`src/rtl/port_rd_dma_pkg.sv`:
```
// Shared definitions for the egress read DMA: dispatch descriptor layout and FSM states.
package port_rd_dma_pkg;

  localparam int DISPATCH_WIDTH = 30;
  localparam int ADDR_LSB       = 14;
  localparam int LEN_LSB        = 7;
  localparam int TAG_LSB        = 0;

  typedef enum logic [2:0] {
    ST_IDLE,
    ST_FETCH,
    ST_LATCH,
    ST_SPACE,
    ST_REQ,
    ST_RECV,
    ST_DONE
  } state_e;

endpackage

```
`src/rtl/rd_dma_framer.sv`:
```
// Beat framer: counts accepted MMU beats, generates sop/eop and flags length mismatches.
module rd_dma_framer #(
  parameter int LEN_W = 7
) (
  input  logic             i_clk,
  input  logic             i_rst,
  input  logic             i_start,
  input  logic             i_beat_en,
  input  logic             i_vld,
  input  logic             i_done,
  input  logic [LEN_W-1:0] i_len,
  output logic             o_wr_en,
  output logic             o_sop,
  output logic             o_eop,
  output logic             o_err,
  output logic             o_fin
);

  logic [LEN_W-1:0] beat_cnt_q;
  logic             drain_q;
  logic             last;

  assign last    = (beat_cnt_q == (i_len - LEN_W'(1)));
  assign o_wr_en = i_beat_en & i_vld & ~drain_q;
  assign o_sop   = o_wr_en & (beat_cnt_q == '0);
  assign o_eop   = o_wr_en & (last | i_done);
  assign o_err   = o_wr_en & (last ^ i_done);
  // The packet is over only once the MMU signals done, even if eop was already framed.
  assign o_fin   = i_beat_en & i_vld & i_done;

  always_ff @(posedge i_clk or posedge i_rst) begin
    if (i_rst) begin
      beat_cnt_q <= '0;
      drain_q    <= 1'b0;
    end else if (i_start) begin
      beat_cnt_q <= '0;
      drain_q    <= 1'b0;
    end else if (o_wr_en) begin
      beat_cnt_q <= beat_cnt_q + LEN_W'(1);
      if (o_eop && !i_done) drain_q <= 1'b1;
    end
  end

endmodule

```
`src/rtl/port_rd_dma.sv`:
```
// Egress read DMA: pops dispatch descriptors, reserves output-FIFO space, then streams MMU data out framed.
module port_rd_dma
  import port_rd_dma_pkg::*;
#(
  parameter int DATA_W = 32,
  parameter int ADDR_W = 16,
  parameter int LEN_W  = 7,
  parameter int TAG_W  = 7,
  parameter int FREE_W = 8
) (
  input  logic                      i_clk,
  input  logic                      i_rst,
  input  logic [DISPATCH_WIDTH-1:0] i_desc_dat,
  input  logic                      i_desc_empty,
  output logic                      o_desc_rd_en,
  output logic                      o_mmu_rd_req,
  output logic [ADDR_W-1:0]         o_mmu_rd_addr,
  output logic [LEN_W-1:0]          o_mmu_rd_len,
  input  logic                      i_mmu_rd_ready,
  input  logic                      i_mmu_rd_vld,
  input  logic [DATA_W-1:0]         i_mmu_rd_dat,
  input  logic                      i_mmu_rd_done,
  output logic                      o_of_wr_en,
  output logic [DATA_W-1:0]         o_of_din,
  output logic                      o_of_sop,
  output logic                      o_of_eop,
  input  logic [FREE_W-1:0]         i_of_free,
  output logic                      o_busy,
  output logic                      o_err,
  output logic [15:0]               o_pkt_cnt
);

  localparam int CMP_W = (LEN_W > FREE_W) ? LEN_W : FREE_W;

  state_e            state_q, state_d;
  logic [ADDR_W-1:0] addr_q;
  logic [LEN_W-1:0]  len_q;
  logic [TAG_W-1:0]  tag_q;
  logic [15:0]       pkt_cnt_q;

  logic [ADDR_W-1:0] desc_addr;
  logic [LEN_W-1:0]  desc_len;
  logic [TAG_W-1:0]  desc_tag;
  logic              desc_rd;
  logic              zero_len;
  logic              fits;
  logic              beat_en;
  logic              frm_err;
  logic              frm_fin;
  logic              unused_tag;

  assign desc_addr  = i_desc_dat[ADDR_LSB +: ADDR_W];
  assign desc_len   = i_desc_dat[LEN_LSB +: LEN_W];
  assign desc_tag   = i_desc_dat[TAG_LSB +: TAG_W];
  assign fits       = (CMP_W'(len_q) <= CMP_W'(i_of_free));
  assign unused_tag = ^tag_q;

  // MMU data cannot be stalled, so beats are accepted from the ready cycle onward.
  assign beat_en = ((state_q == ST_REQ) && i_mmu_rd_ready) || (state_q == ST_RECV);

  always_comb begin
    state_d  = state_q;
    desc_rd  = 1'b0;
    zero_len = 1'b0;
    case (state_q)
      ST_IDLE: begin
        if (!i_desc_empty) begin
          desc_rd = 1'b1;
          state_d = ST_FETCH;
        end
      end
      ST_FETCH: state_d = ST_LATCH;
      ST_LATCH: begin
        if (desc_len == '0) begin
          zero_len = 1'b1;
          state_d  = ST_IDLE;
        end else begin
          state_d = ST_SPACE;
        end
      end
      ST_SPACE: if (fits) state_d = ST_REQ;
      ST_REQ: begin
        if (i_mmu_rd_ready) state_d = frm_fin ? ST_DONE : ST_RECV;
      end
      ST_RECV: if (frm_fin) state_d = ST_DONE;
      ST_DONE: state_d = ST_IDLE;
      default: state_d = ST_IDLE;
    endcase
  end

  always_ff @(posedge i_clk or posedge i_rst) begin
    if (i_rst) begin
      state_q   <= ST_IDLE;
      addr_q    <= '0;
      len_q     <= '0;
      tag_q     <= '0;
      pkt_cnt_q <= '0;
    end else begin
      state_q <= state_d;
      if (state_q == ST_LATCH) begin
        addr_q <= desc_addr;
        len_q  <= desc_len;
        tag_q  <= desc_tag;
      end
      if (state_q == ST_DONE) pkt_cnt_q <= pkt_cnt_q + 16'd1;
    end
  end

  rd_dma_framer #(
    .LEN_W (LEN_W)
  ) u_framer (
    .i_clk     (i_clk),
    .i_rst     (i_rst),
    .i_start   (state_q == ST_LATCH),
    .i_beat_en (beat_en),
    .i_vld     (i_mmu_rd_vld),
    .i_done    (i_mmu_rd_done),
    .i_len     (len_q),
    .o_wr_en   (o_of_wr_en),
    .o_sop     (o_of_sop),
    .o_eop     (o_of_eop),
    .o_err     (frm_err),
    .o_fin     (frm_fin)
  );

  // The FSM idles during reset, so the pop strobe is masked to keep outputs quiet.
  assign o_desc_rd_en  = desc_rd & ~i_rst;
  assign o_mmu_rd_req  = (state_q == ST_REQ);
  assign o_mmu_rd_addr = addr_q;
  assign o_mmu_rd_len  = len_q;
  assign o_of_din      = o_of_wr_en ? i_mmu_rd_dat : '0;
  assign o_busy        = (state_q != ST_IDLE);
  assign o_err         = zero_len | frm_err;
  assign o_pkt_cnt     = pkt_cnt_q;

endmodule

```
`config.mk`:
```
export PLATFORM = ihp-sg13g2
export DESIGN_NAME = port_rd_dma
export DESIGN_NICKNAME = d
export VERILOG_FILES = /design/src/rtl/port_rd_dma_pkg.sv /design/src/rtl/rd_dma_framer.sv /design/src/rtl/port_rd_dma.sv
export SDC_FILE = /design/constraint.sdc
export NUM_CORES = 1
export LEC_CHECK = 0
export BUFFER_PORTS_ARGS = -buffer_cell sg13g2_buf_1
export CAP_MARGIN = 40
export CORE_AREA = 24 24 121 172
export CTS_CLUSTER_DIAMETER = 50
export DETAILED_ROUTE_END_ITERATION = 16
export DIE_AREA = 0 0 145 196
export PLACE_DENSITY = 0.74
export REMOVE_ABC_BUFFERS = 1
export SLEW_MARGIN = 15
export SYNTH_ARGS = -nofsm -noshare
export SYNTH_HDL_FRONTEND = slang
export SYNTH_SLANG_ARGS = --single-unit
```
`constraint.sdc`:
```
create_clock -name i_clk -period 1.18 [get_ports i_clk]
set_input_delay 0.118 -clock i_clk [delete_from_list [all_inputs] [get_ports i_clk]]
set_output_delay 0.118 -clock i_clk [all_outputs]
set_load 0.01 [all_outputs]
```
After elaboration in Yosys (flattened, before gate mapping)
Cells that the tools add are included.

cells by class
  add/sub/neg operators = 3
  multipliers = 0
  divide/modulo/power cells = 0
  $lt $le $gt $ge = 1
  equal/unequal tests = 11
  shifts and indexed selects = 0
  mux-type cells = 17
  bitwise logic cells = 12
  reduce and logical (&&, ||, !) cells = 12

operators with widths
  operator                                                                  count
  32-bit 2-to-1 mux                                                         1
  3-bit case mux with 6 select lines                                        1
  16-bit by 1-bit adder with 16-bit output (second input constant)          1
  7-bit logical NOT                                                         2
  7-bit 2-to-1 mux                                                          2
  3-bit 2-to-1 mux                                                          4
  3-bit equality test (second input constant)                               3
  7-bit by 8-bit <= comparator with 1-bit output                            1
  7-bit by 1-bit adder with 7-bit output (second input constant)            1
  1-bit bitwise AND                                                         7
  7-bit equality test                                                       1
  1-bit 2-to-1 mux                                                          7
  7-bit by 1-bit subtractor with 7-bit output (second input constant)       1
  3-bit by 2-bit equality test with 1-bit output (second input constant)    2
  2-bit inequality test (second input constant)                             3
  2-bit 2-to-1 mux                                                          2
  4-bit AND reduction                                                       1
  2-bit nonzero test                                                        2
  3-bit by 1-bit equality test with 1-bit output (second input constant)    1
  3-bit logical NOT                                                         1
  3-bit nonzero test                                                        1
  1-bit logical AND                                                         2
  2-bit by 1-bit inequality test with 1-bit output (second input constant)  1
  1-bit inverter                                                            2
  other kinds (5)                                                           6

word-level totals
  flip-flop bits (word level) = 50
  bits in latches = 0
  RAM bits = 0
  bits in read-only memories = 0
  input port bits = 76
  logic and storage cells = 62
  memories = 0

Depth between registers and ports, before layout
Gate-level depths: netlist of the first run.

  depth in word-level cells = 10
  mapped depth = 7
  depth with buffers taken out = 6

Cells and area by module
From an unflattened synthesis of the first run, not the netlist that was laid out.

second synthesis, totals
  cell total of the unflattened synthesis = 275
  area, all modules = 4,878.7 um^2

by module, submodules not included
  module         times used  cells an instance  area each (um^2)  seq. area each (um^2)
  port_rd_dma    1           197                3,786.6           2,057.5
  rd_dma_framer  1           78                 1,092.1           391.9

Worst setup path after synthesis of the first run
OpenSTA, ideal clock, no wires.

  path kind = flip-flop to flip-flop
  start point = register state_q[1]
  end point = register pkt_cnt_q[15], in the netlist o_pkt_cnt[15]
  arrival = 1.101 ns
  data required time = 1.057 ns
  path slack = -0.044 ns
  cell stages (with the launch flop) = 7
  path buffers = 0
  clock period less this slack = 1.224 ns
  cells stage by stage = dfrbpq_1 -> nand3b_1 -> nor3_2 -> nand3_1 -> nor3_2 -> nand4_1 -> xnor2_1

on the way
  word-level cells in the longest chain between the ends = 1

ends and longest elaborated chain
  item                    RTL line            source
  start, declared         port_rd_dma.sv:35   state_e state_q, state_d;
  start signal, assigned  port_rd_dma.sv:99   state_q <= state_d;
  3-bit equality test     port_rd_dma.sv:105  if (state_q == ST_DONE) pkt_cnt_q <= pkt_cnt_q + 16'd1;
  end signal, assigned    port_rd_dma.sv:105
  end, declared           port_rd_dma.sv:39   logic [15:0] pkt_cnt_q;

Every way passes these cells.
A chain may end at the register's enable or synchronous reset.

Worst setup path after layout of the first run
  start point = register len_q[1], in the netlist o_mmu_rd_len[1]
  end point = output o_err

on the way
  word-level cells in the longest chain between the ends = 5

ends and longest elaborated chain
  item                                         RTL line             source
  start, declared                              port_rd_dma.sv:37    logic [LEN_W-1:0] len_q;
  start signal, assigned                       port_rd_dma.sv:102   len_q <= desc_len;
  7-bit by 1-bit subtractor with 7-bit output  rd_dma_framer.sv:23  assign last = (beat_cnt_q == (i_len - LEN_W'(1)));
  7-bit equality test                          rd_dma_framer.sv:23
  1-bit bitwise XOR                            rd_dma_framer.sv:27  assign o_err = o_wr_en & (last ^ i_done);
  1-bit bitwise AND                            rd_dma_framer.sv:27
  1-bit bitwise OR                             port_rd_dma.sv:133   assign o_err = zero_len | frm_err;
  end, declared                                port_rd_dma.sv:29    output logic o_err,

Every way passes these cells.

==> results.txt, run 1 <==
* Outcome: complete, but fails checks
- Violations in the final reports: setup timing
* Category of the critical setup timing path: flop to output pin
* Worst R2R End: state_q[0]
* Highest net fanout along the worst path: 3
- Maximum number of pins on one net before global-route repair: 9
* Relative contribution of combinational cells to total power: 0.417
* Synth-to-Final Area Change: 56.9%
- The max-fanout violation count is 0.
- Sink Count: 50
- The initial utilization of the core area, before any placement, comes to 0.346.
- Cell Count Post-Placement: 471
- Overflow after GRT: 0
* Drt initial violations: 176
* Sequential share of power: 0.446
- Tot GR Track Use: 0.0676
- In this run the deepest clock path goes through 2 buffers.
- In this run the power density over the cells is 969 mW/mm².
* Initial antenna violation count: 0
- Final GP Congestion: 0.639
- Worst reg-to-reg setup slack: -0.17 ns
- Critical path data required time: 1.06 ns
- The number of clock buffers added by TritonCTS is 9.
- After synthesis, the mean cell area works out to 17.5 µm².
- The tool flagged a number of max-cap violations equal to 0.
* Simple-Gate Fraction of Synth Area: 0.235
* Worst Hold Endpoint: o_mmu_rd_len[5]
- Final worst clock skew: 0.00297 ns
- Measured against the total synthesized area, the mux share comes to 0.0828.
* Yosys top cell area share: 0.508
- The count of final hold-check violations is 0.
* Count of pins over their slew limit: 0
- The worst-case IR drop observed on VDD is 9.19 mV.
- The internal portion of the total power is 5.39 mW.
* Core region area: 0.0139 mm²
- The count of buffers added on input and output ports is 146.
- Fillcell total: 759
- The H-tree was split into 3 levels.
* Endpoint class of the critical path: output pin
- The via count of the first global-routing pass was 2866.
* Antenna diode count: 0
- Max Clock Freq: 0.683 GHz
- The first global-routing pass estimated 21.2 mm of wire.
- WL Metal3: 6.42 mm
- Least setup slack across all paths after layout: -0.285 ns
- Die Height: 196 µm
- The synthesized design contains 50 register bits.
- Summing over every cut layer, the via total after detailed routing is 2745.
- For this block, the routed nets add up to 14.3 mm of wire.
- The startpoint identified for the worst hold timing path is i_desc_dat[12].
* Number of standard cells after synthesis: 275
- Remaining antenna violation count after routing: 0
* Sequential-to-total area share from yosys stat: 0.508
- Post-route Metal2 wirelength: 7.37 mm
- Layout Nets: 581
- Insertion delay to the later sink of the worst-skew pair: 0.17 ns
* Total standard cell area after synthesis: 0.00482 mm²
- After clock tree synthesis, the clock-pin slew on the worst setup and hold paths is 0.03 ns.
- Die footprint: 0.0284 mm²
* Area used by multi-input combinational logic: 0.00232 mm²
- FF-to-FF path depth: 10
- The worst hold path passes through 3 cells.
- For the worst setup path, the data arrival time is 1.35 ns.
* CTS tree: built
- Post-synth cell types: 26
- For the pin with the worst max-slew slack, the measured transition is 0.255 ns.
- Tcrit/Tclk final: 1.24
- In the final layout, flip-flops and latches occupy 0.00246 mm².
* Type of the most critical hold path: input pin to flop
* Cell type contributing the most total cell area after synthesis: sg13g2_dfrbpq_1
* Unrepaired setup endpoints after global routing: yes
- The initialized floorplan defines 38 standard-cell rows.
* Final Util: 0.543
- The compound-cell area share of the yosys netlist came to 0.0632.
- After synthesis, the largest family of logic cells by area is simple AND/OR/NAND/NOR gates.
- CP startpoint kind: flop
- After detailed routing, the number of vias per cell comes to 5.39.
* Startpoint of the worst register-to-register path: o_mmu_rd_len[0]
* Width of the die: 145 µm
- Warnings from Yosys: 1
* Final setup violating endpoints: 44
- DRC Markers: 0
* Count of TritonRoute iterations in the first routing pass: 4
- DP HPWL: 11.5 mm
* Number of standard cells in the final layout excluding fillers: 509
- Clock power share: 0.137
- Root Driver: sg13g2_buf_8
- IO Pins: 154
- Area share of xor/xnor cells in the synthesized design: 0.0843
* Area contributors post-synth: sg13g2_dfrbpq_1, sg13g2_mux2_1, sg13g2_and2_1
* Final critical-path required period: 1.46 ns
- In this run the power spent charging and discharging nets is 1.93 mW.
* Average wire length per cell after detail routing: 28.0 µm
- The worst pin sits at a relative slew slack of 0.898.
- Detailed routing placed a total of 468 µm of wire on Metal4.
- Fraction of layout cells with a size suffix above 1: 0.220
- Of the total power, the share spent switching nets is 0.264.
- Static power due to leakage: 466 nW
- Tap insertion was completed with 0 tapcells.
==> cell usage after synthesis <==
| cell type | instances |
|---|---|
| sg13g2_dfrbpq_1 | 50 |
| sg13g2_and2_1 | 33 |
| sg13g2_nand2_1 | 23 |
| sg13g2_mux2_1 | 22 |
| sg13g2_nor2_1 | 19 |
| sg13g2_xnor2_1 | 17 |
| sg13g2_o21ai_1 | 12 |
| sg13g2_inv_1 | 11 |
| sg13g2_nand2b_1 | 11 |
| sg13g2_xor2_1 | 11 |
| sg13g2_buf_1 | 9 |
| sg13g2_nand3_1 | 9 |
| sg13g2_a21oi_1 | 8 |
| sg13g2_a21o_1 | 6 |
| sg13g2_nand4_1 | 5 |
| sg13g2_nor4_1 | 5 |
| sg13g2_nor3_1 | 4 |
| sg13g2_a22oi_1 | 3 |
| sg13g2_nor2b_1 | 3 |
| sg13g2_nor3_2 | 3 |
| sg13g2_or3_1 | 3 |
| sg13g2_and3_1 | 2 |
| sg13g2_and4_1 | 2 |
| sg13g2_nand3b_1 | 2 |
| sg13g2_a221oi_1 | 1 |
| sg13g2_or2_1 | 1 |
==> per-layer routing <==
layer | up-vias | global-route usage | part of all wire
Metal5 | - | 0 | 0.00056
Metal4 | 2 | 0 | 0.033
Metal3 | 88 | 0.109 | 0.45
Metal2 | 1221 | 0.169 | 0.52
Metal1 | 1434 | - | -
==> cells in the final DEF (no fill, tap or decap) <==
| cell | instances |
|---|---|
| sg13g2_and2_1 | 33 |
| sg13g2_o21ai_1 | 12 |
| sg13g2_buf_4 | 1 |
| sg13g2_a21oi_1 | 6 |
| sg13g2_xnor2_1 | 17 |
| sg13g2_inv_1 | 16 |
| sg13g2_buf_8 | 30 |
| sg13g2_mux2_1 | 22 |
| sg13g2_dfrbpq_2 | 4 |
| sg13g2_nor2b_1 | 3 |
| sg13g2_nand2_1 | 19 |
| sg13g2_a22oi_1 | 3 |
| sg13g2_xor2_1 | 11 |
| sg13g2_a21o_1 | 6 |
| sg13g2_and3_1 | 1 |
| sg13g2_or3_1 | 3 |
| sg13g2_nand2b_1 | 10 |
| sg13g2_and3_2 | 1 |
| sg13g2_a21oi_2 | 2 |
| sg13g2_nor3_2 | 5 |
| sg13g2_nor2_1 | 16 |
| sg13g2_buf_16 | 10 |
| sg13g2_buf_1 | 148 |
| sg13g2_buf_2 | 48 |
| sg13g2_a221oi_1 | 1 |
| sg13g2_or2_1 | 1 |
| sg13g2_nand3_1 | 9 |
| sg13g2_nor2_2 | 3 |
| sg13g2_nor4_2 | 2 |
| sg13g2_nand2b_2 | 1 |
| sg13g2_and4_1 | 2 |
| sg13g2_nor4_1 | 3 |
| sg13g2_nand4_1 | 5 |
| sg13g2_dfrbpq_1 | 46 |
| sg13g2_nand2_2 | 4 |
| sg13g2_nor3_1 | 2 |
| sg13g2_nand3b_1 | 2 |
| sg13g2_inv_2 | 1 |
==> cell families (layout without fill, tap and decap cells) <==
family,Yosys count,count (layout)
compound gates,30,30
flops,50,50
buf+inv,20,254
xor+xnor,28,28
mux,22,22
simple gates,125,125
==> through the flow <==
| stage | hold slack [ns] | cell area [µm²] | worst slack (ns) | total power, mW | setup TNS [ns] |
|---|---|---|---|---|---|
| floorplan | 0.214 | 4750 | -1.13 | 4.48 | -40.30 |
| global placement | 0.274 | 6440 | -0.0671 | 5.50 | -0.235 |
| detailed placement | 0.286 | 6440 | -0.101 | 5.57 | -0.847 |
| CTS | 0.110 | 7210 | -0.223 | 7.08 | -2.11 |
| global route | 0.118 | 7560 | -0.360 | 7.71 | -9.91 |
| finish | 0.115 | 7560 | -0.285 | 7.32 | -4.56 |
==> worst max-delay path: stages, from the launching register on <==
cell and delay, ns:
sg13g2_dfrbpq_2 0.20, sg13g2_nor4_2 0.19, sg13g2_buf_1 0.12, sg13g2_a21o_1 0.12, sg13g2_nand2b_1 0.06, sg13g2_a22oi_1 0.17, sg13g2_buf_1 0.12, sg13g2_a21oi_1 0.06
sg13g2_nand3_1 0.05, sg13g2_buf_2 0.08
==> how the worst max path moves through the flow <==
stage / startpoint / to / slack [ns] / cells past startpoint
after global placement: o_mmu_rd_len[1] / o_of_eop / -0.07 / 8
after CTS: o_mmu_rd_len[0] / o_of_eop / -0.22 / 8
after floorplan: state_q[0] / u_framer.beat_cnt_q[6] / -1.13 / 6
final: o_mmu_rd_len[1] / o_err / -0.28 / 9
after detailed placement: o_mmu_rd_len[1] / o_of_eop / -0.10 / 8
after global routing: o_mmu_rd_len[1] / o_of_eop / -0.36 / 8
==> sequential cells by signal, summed over array words and instances, names as in the netlist <==
register	flops
o_mmu_rd_addr	16
o_pkt_cnt	16
o_mmu_rd_len	7
u_framer.beat_cnt_q	7
state_q	3
u_framer.drain_q	1
==> layout make-up <==
cell class	count	share of cell area
Clock buffer	9	0.0281
Timing Repair Buffer	228	0.327
Clock inverter	6	0.00432
Multi-Input combinational cell	205	0.307
Sequential cell	50	0.325
Inverter	11	0.00816
==> timing repair <==
action | CTS | global route
hold buffers | 0 | 0
setup buffers | 18 | 9
pin swaps | 49 | 24
resized for setup | 74 | 31
endpoints found under the setup margin | 46 | 77
==> power by group through the flow <==
| stage | clock, mW | combinational (mW) | sequential [mW] |
|---|---|---|---|
| 2_1_floorplan | 0 | 1.06 | 3.42 |
| 3_3_place_gp | 0 | 2.27 | 3.23 |
| 3_5_place_dp | 0 | 2.32 | 3.25 |
| 4_1_cts | 1.03 | 2.78 | 3.26 |
| 5_1_grt | 1.10 | 3.30 | 3.31 |
| 6_report | 1.01 | 3.05 | 3.27 |
Power figures use the tool's default switching activity.
==> inputs of run 2 (changes only) <==
--- a/config.mk
+++ b/config.mk
@@ -12,7 +12,8 @@
 export DETAILED_ROUTE_END_ITERATION = 16
 export DIE_AREA = 0 0 145 196
+export MAX_ROUTING_LAYER = Metal4
 export PLACE_DENSITY = 0.74
 export REMOVE_ABC_BUFFERS = 1
-export SLEW_MARGIN = 15
+export SLEW_MARGIN = 5
 export SYNTH_ARGS = -nofsm -noshare
 export SYNTH_HDL_FRONTEND = slang
==> constraint.sdc (replaced) <==
create_clock -name i_clk -period 1.18 [get_ports i_clk]
set_input_delay 0.118 -clock i_clk [delete_from_list [all_inputs] [get_ports i_clk]]
set_output_delay 0.118 -clock i_clk [all_outputs]
set_load 0.05 [all_outputs]
==> results.txt, run 2 (same netlist as run 1, synthesis figures left out) <==
- Traced cell by cell, the critical path runs through nor4_2, buf_2, a21o_1, nand2b_1, a22oi_1, or3_1, nand3_1, buf_8.
- The data arrival time of the critical path is 1.31 ns (-0.04 ns).
* Final number of hold-violating endpoints: 0 (unchanged)
- Most frequent cells in the layout: sg13g2_buf_1, sg13g2_buf_8, sg13g2_dfrbpq_1
* Clock power share: 0.129 (-0.008)
* Cell Count Post-Placement: 473 (+0.42%)
* Fraction of layout cells with a size suffix above 1: 0.213 (-0.00732)
- The buffer depth of the longest clock path was 2 (unchanged).
- The cell depth of the worst hold path was 3 (unchanged).
- Largest delay contributor family on the critical path: simple AND/OR/NAND/NOR gates
- Final critical-path required period: 1.43 ns (-0.0364 ns)
- Drt initial violations: 124 (-30%)
- Pwr Density: 1010 mW/mm² (+4.0%)
* CTS tree: built
- The largest net degree at the start of global routing was 9 (unchanged).
* Unrepaired setup endpoints after global routing: yes
* Worst R2R End: u_framer.beat_cnt_q[5]
- The total wirelength of the detailed-routed design is 14.1 mm (-0.99%).
- Least setup slack across all paths after layout: -0.248 ns (+0.0364 ns)
- Layout Nets: 575 (-1.0%)
* Initial antenna violation count: 0 (unchanged)
- The delay of the slowest critical-path stage came to 0.19 ns (about the same).
* Net switching fraction of the power: 0.344 (+0.0797)
- The final instance count without filler cells was 503 (-1.2%).
- The count of antenna-violating nets left after detailed routing is 0 (unchanged).
* Sink Count: 50 (unchanged)
* Max-fanout violation count: 0 (unchanged)
- Outcome: complete, but fails checks
- The total leakage power came to 460 nW (-1.3%).
* Count of maximum capacitance violations: 0 (unchanged)
- The I/O pin count is 154 (unchanged).
* Via-to-Cell Ratio: 5.11 (-5.3%)
- Initial core utilization: 0.346 (unchanged)
- Internal power component: 5.13 mW (-4.8%)
- Highest net fanout along the worst path: 4 (+1)
- Final setup violating endpoints: 35 (-20%)
- Finished layout cell area: 0.00776 mm² (+2.6%)
- Total number of vias: 2568 (-6.4%)
- Worst slew pin tran: 0.245 ns (-0.0101 ns)
- Crit path from: o_mmu_rd_len[0]
- The part of the power in registers came to 0.417 (-0.029).
* Tot Pwr: 7.82 mW (+6.7%)
* Worst reg-to-reg setup slack: -0.06 ns (+0.11 ns)
* Via count of the first global-routing pass: 2789 (-2.7%)
- Sum of Metal4 wire segment lengths after detailed routing: 260 µm (-44%)
- Category of the critical setup timing path: flop to output pin
* Count of port buffers added during placement: 146 (unchanged)
* Synth-to-Final Area Change: 61.0%
- FF-to-FF path depth: 9 (-1)
* Worst setup timing slack at the placement stage: -0.133 ns (-0.0315 ns)
* Post-placement cell area: 0.00697 mm² (+8.2%)
- Tot GR Track Use: 0.0944 (+0.0267)
- Net switching power of the design: 2.69 mW (+39%)
* DP HPWL: 11.9 mm (+3.5%)
* Die footprint: 0.0284 mm² (unchanged)
- Site row count: 38 (unchanged)
* DRC Markers: 0 (unchanged)
* Htree depth: 3 (unchanged)
- The number of tap cells inserted is 0 (unchanged).
- Most common cell after layout, fill and taps aside: sg13g2_buf_1
- The worst setup path is launched from a flop.
* Buffers plus inverters on the worst setup path: 2 (-1)
- First-pass GRT wire length: 21.1 mm (-0.57%)
- Maximum resistive drop on vdd: 13.0 mV (+42%)
- Count of TritonRoute iterations in the first routing pass: 4 (unchanged)
* Die Height: 196 µm (unchanged)
* Average wire length per cell after detail routing: 28.1 µm (+0.19%)
* Relative contribution of combinational cells to total power: 0.455 (+0.038)
- STA classifies the critical path endpoint as an output pin.
* Number of buffers added to fix hold violations after cts: 0 (unchanged)
* Type of the most critical hold path: input pin to flop
- Antenna diode count: 0 (unchanged)
* Count of pins over their slew limit: 0 (unchanged)
- Tcrit/Tclk final: 1.21 (-0.0309)
- The clock latency at the later pin of the worst-skew pair came to 0.18 ns (about the same).
* Max Clock Freq: 0.700 GHz (+2.5%)
- In this run the clock root is driven by a sg13g2_buf_8.
- The share of the core filled with cells was 0.557 (+0.0143).
- Origin of the worst min-delay path: i_desc_dat[12]
- The final-layout worst hold slack was 0.128 ns (+0.0126 ns).
* Critical path data required time: 1.06 ns (about the same)
- For hold timing, the worst endpoint is o_mmu_rd_len[5].
* Relative max-transition margin: 0.902 (+0.00404)
- Slowest stage cell, crit path: sg13g2_dfrbpq_2
- The total negative slack was -4.13 ns (+0.424 ns).
* Overflow after GRT: 0 (unchanged)
- Violations in the final reports: setup timing
- Width of the die: 145 µm (unchanged)
* Final GP Congestion: 0.837 (+31%)
* Core region area: 0.0139 mm² (unchanged)
- The Metal2 layer wirelength in the final routing was 7.51 mm (+1.9%).
- Inserted Clock Buffers: 9 (unchanged)
- The setup skew after layout was 0.00220 ns (-0.000773 ns).
- WL Metal3: 6.35 mm (-1.0%)
* Startpoint of the worst register-to-register path: state_q[1]
- The clock-pin slew of the registers on the worst-case setup and hold paths came to 0.03 ns (about the same).
run 2: power by group through the flow:
stage | Sequential (mW) | Clock [mW] | Combinational (mW)
2_1_floorplan | 4.06 | 0 | 1.27
5_1_grt | 3.31 | 1.10 | 3.79
6_report | 3.26 | 1.00 | 3.55
3_3_place_gp | 3.24 | 0 | 3.21
4_1_cts | 3.26 | 1.03 | 3.47
3_5_place_dp | 3.27 | 0 | 3.27
run 2: worst min-delay path, cell delays in order:
cell and delay, ns:
sg13g2_buf_1 0.06, sg13g2_nand2_1 0.04, sg13g2_o21ai_1 0.05
run 2: final cells by class:
cell class	instances	area [µm²]
sequential	50	2460
timing repair buffer	222	2680
inverter	11	59.9
clock inverter	6	32.7
fill	749	6170
clock buffer	9	212
multi-input combinational	205	2310
run 2: repair_timing:
action / in CTS / in global routing
endpoints found under the setup margin: 49 / 67
setup buffers: 10 / 8
gates resized for setup: 37 / 29
pin swaps: 41 / 22
run 2: layer usage:
metal | GRT usage | part of all wire
Metal2 | 0.171 | 0.53
Metal3 | 0.107 | 0.45
Metal4 | 0.000320 | 0.018
Metal5 | - | 0
run 2: worst max-delay path by stage:
stage / to / slack [ns] / cells past startpoint
floorplan: u_framer.beat_cnt_q[6] / -1.52 / 6
global placement: o_of_eop / -0.09 / 8
detailed placement: o_of_eop / -0.13 / 8
CTS: o_err / -0.28 / 8
global route: o_err / -0.40 / 8
finish: o_err / -0.25 / 8
==> inputs of run 3 (changes only) <==
REMOVE_ABC_BUFFERS = unset   (was 1)
==> results.txt, run 3 (same netlist as run 1, synthesis figures left out) <==
- Area used by multi-input combinational logic: 0.00232 mm² (+0.24%)
- Most frequent cells in the layout: sg13g2_buf_1, sg13g2_buf_8, sg13g2_dfrbpq_1
* Least setup slack across all paths after layout: -0.299 ns (-0.0504 ns)
- The DRC violations left came to 0 (unchanged).
* Synth-to-Final Area Change: 58.4%
- The delay of the slowest critical-path stage is 0.19 ns (about the same).
- The ratio of total power to cell area is 1010 mW/mm² (+0.62%).
- The slack of the worst reg-to-reg path came to -0.10 ns (-0.04 ns).
- Count of pins over their slew limit: 0 (unchanged)
- In this run the critical register-to-register path is captured at u_framer.drain_q.
- Max-fanout violation count: 0 (unchanged)
* FF-to-FF path depth: 7 (-2)
- The data arrival time of the critical path is 1.36 ns (+0.05 ns).
- The count of hold buffers inserted by post-cts repair was 0 (unchanged).
- The count of final hold-check violations is 0 (unchanged).
- The internal power contribution is 5.06 mW (-1.2%).
* WL Metal3: 5.43 mm (-15%)
- The total wirelength of the detailed-routed design is 14.5 mm (+2.5%).
- The number of tap cells inserted was 0 (unchanged).
- The count of clock tree sinks is 50 (unchanged).
- Drt initial violations: 161 (+30%)
- For hold timing, the worst endpoint is o_mmu_rd_len[5].
- The count of filler cells inserted in the layout was 761 (+1.6%).
- Tcrit/Tclk final: 1.25 (+0.0427)
* Static power due to leakage: 463 nW (+0.63%)
* Violations in the final reports: setup timing
* Final worst clock skew: 0.00253 ns (+0.000329 ns)
- Width of the die: 145 µm (unchanged)
* Endpoint class of the critical path: output pin
* Max Clock Freq: 0.676 GHz (-3.4%)
- Buffers plus inverters on the worst setup path: 2 (unchanged)
- CP startpoint kind: flop
- Average wire length per cell after detail routing: 29.0 µm (+3.1%)
- The worst hold path belongs to the class input pin to flop.
- Core region area: 0.0139 mm² (unchanged)
- Highest net fanout along the worst path: 4 (unchanged)
- Via-to-Cell Ratio: 5.26 (+3.1%)
- Clock power share: 0.129 (about the same)
- The tree is rooted in a sg13g2_buf_8.
- Outcome: complete, but fails checks
- On the critical path the largest part of the delay comes from simple AND/OR/NAND/NOR gates.
- Worst slew pin tran: 0.265 ns (+0.0202 ns)
- Setup repair after global routing could not meet its margin everywhere.
- First-pass GRT wire length: 20.9 mm (-1.1%)
- The cell depth of the worst hold path was 3 (unchanged).
- Most common cell after layout, fill and taps aside: sg13g2_buf_1
* Buffers from clock root to sink, at most: 2 (unchanged)
- The part of the power in registers came to 0.427 (+0.010).
- The overall via count from detail_route was 2631 (+2.5%).
- The startpoint identified for the worst hold timing path is i_desc_dat[12].
- Critical path data required time: 1.06 ns (about the same)
- The power consumption was 7.74 mW (-0.98%).
- IO Pins: 154 (unchanged)
- Cell Count Post-Placement: 468 (-1.1%)
* Count of port buffers added during placement: 146 (unchanged)
* CTS clk-pin slew, worst paths: 0.03 ns (about the same)
- The number of antenna violations at the first check in global routing came to 0 (unchanged).
- The switching component of the power came to 2.67 mW (-0.47%).
- The initial core utilization was 0.346 (unchanged).
- DP HPWL: 12.1 mm (+1.9%)
- Tot GR Track Use: 0.0948 (+0.000435)
- The die boundary height was 196 µm (unchanged).
- Inserted Clock Buffers: 9 (unchanged)
- Maximum number of pins on one net before global-route repair: 9 (unchanged)
- The time the worst path needs with I/O delays and setup is 1.48 ns (+0.0504 ns).
- The final instance count without filler cells is 500 (-0.60%).
- Die footprint: 0.0284 mm² (unchanged)
* Remaining antenna violation count after routing: 0 (unchanged)
- The largest vdd supply drop came to 8.05 mV (-38%).
* Antenna diode count: 0 (unchanged)
* Relative contribution of combinational cells to total power: 0.444 (-0.011)
- The fraction of layout instances using a drive strength above 1 is 0.206 (-0.00672).
- The relative slew slack was 0.894 (-0.00805).
- The reported max-cap violation count came to 0 (unchanged).
- Layout Nets: 572 (-0.52%)
- The critical path is of the flop to output pin type.
- The routed length on Metal4 is 256 µm (-1.5%).
* CTS tree: built
- Insertion delay to the later sink of the worst-skew pair: 0.17 ns (about the same)
- Net switching fraction of the power: 0.346 (+0.00176)
* Count of TritonRoute iterations in the first routing pass: 4 (unchanged)
- The routability congestion estimate from global placement is 0.730 (-13%).
- Startpoint of the worst register-to-register path: o_mmu_rd_len[3]
- Site row count: 38 (unchanged)
- Overflow after GRT: 0 (unchanged)
- Critical Path, Cell by Cell: nor4_2, buf_1, a21o_1, nand2b_1, a22oi_1, or3_1, nand3_1, buf_8
- The via count of the first global-routing pass was 2713 (-2.7%).
* Post-synthesis net count: 351
* Post-route Metal2 wirelength: 8.80 mm (+17%)
- The slowest stage of the critical path is the sg13g2_dfrbpq_2 cell.
- The combined flip-flop and latch cell area was 0.00247 mm² (+0.37%).
- Htree depth: 3 (unchanged)
* Final setup violating endpoints: 26 (-26%)
[run 3: cell types whose count changed in the layout (fill, tap and decap cells not counted), moves of 2 or more]
cell             change
sg13g2_and2_1        -2
sg13g2_and2_2        +2
sg13g2_buf_1         +8
sg13g2_buf_2         -5
sg13g2_buf_8         -4
sg13g2_dfrbpq_1      -5
sg13g2_dfrbpq_2      +5
sg13g2_inv_1         -2
sg13g2_inv_2         +2
[run 3: worst max-delay path by stage]
| stage | startpoint | slack, ns | end | cells past startpoint |
|---|---|---|---|---|
| floorplan | o_mmu_rd_len[0] | -0.16 | o_err | 6 |
| finish | o_mmu_rd_len[0] | -0.30 | o_err | 8 |
| global route | o_mmu_rd_len[0] | -0.42 | o_err | 8 |
| detailed placement | o_mmu_rd_len[3] | -0.1 | o_of_eop | 8 |
| CTS | o_mmu_rd_len[1] | -0.26 | o_of_eop | 8 |
| global placement | o_mmu_rd_len[3] | -0.06 | o_of_eop | 8 |
[run 3: area by class of cell]
type | count | share of cell area
clock buffers | 9 | 0.0278
inverters | 11 | 0.00832
clock inverters | 6 | 0.00428
repair buffers | 219 | 0.333
flip-flops and latches | 50 | 0.323
multi-input cells | 205 | 0.304
[run 3: timing repair]
action	in CTS	in global routing
gates resized for setup	13	30
endpoints found under the setup margin	38	72
pin swaps	41	21
setup buffers	11	9
[run 3: power groups by stage]
stage               sequential [mW]  combinational, mW  clock, mW
finish                         3.30               3.43       1.00
global route                   3.35               3.66       1.09
CTS                            3.31               3.33       1.03
detailed placement             3.33               3.20          0
global placement               3.30               3.13          0
floorplan                      4.07               1.32          0
[run 3: worst register-to-register path: stages (launching register included)]
cell and delay (ns):
sg13g2_dfrbpq_2 0.21, sg13g2_xor2_1 0.14, sg13g2_mux2_1 0.19, sg13g2_o21ai_1 0.11, sg13g2_nand3_1 0.17, sg13g2_or2_1 0.17, sg13g2_buf_1 0.07, sg13g2_o21ai_1 0.08
[run 3: per-stage QoR]
step	setup WS, ns	hold WS, ns	cell area, µm²	TNS, ns	utilization
2_1_floorplan	-0.165	0.214	4870	-0.249	-
3_3_place_gp	-0.0580	0.272	6940	-0.147	0.498
3_5_place_dp	-0.0989	0.280	6940	-0.291	0.498
4_1_cts	-0.262	0.105	7390	-0.851	0.530
5_1_grt	-0.416	0.113	7640	-4.00	0.548
6_report	-0.299	0.119	7640	-0.785	0.548
[run 3: layer usage]
metal / vias up / share of wire / track usage
Metal5: - / 0 / -
Metal4: 0 / 0.018 / 0.00144
Metal3: 59 / 0.37 / 0.0922
Metal2: 1155 / 0.61 / 0.192
Metal1: 1417 / - / -
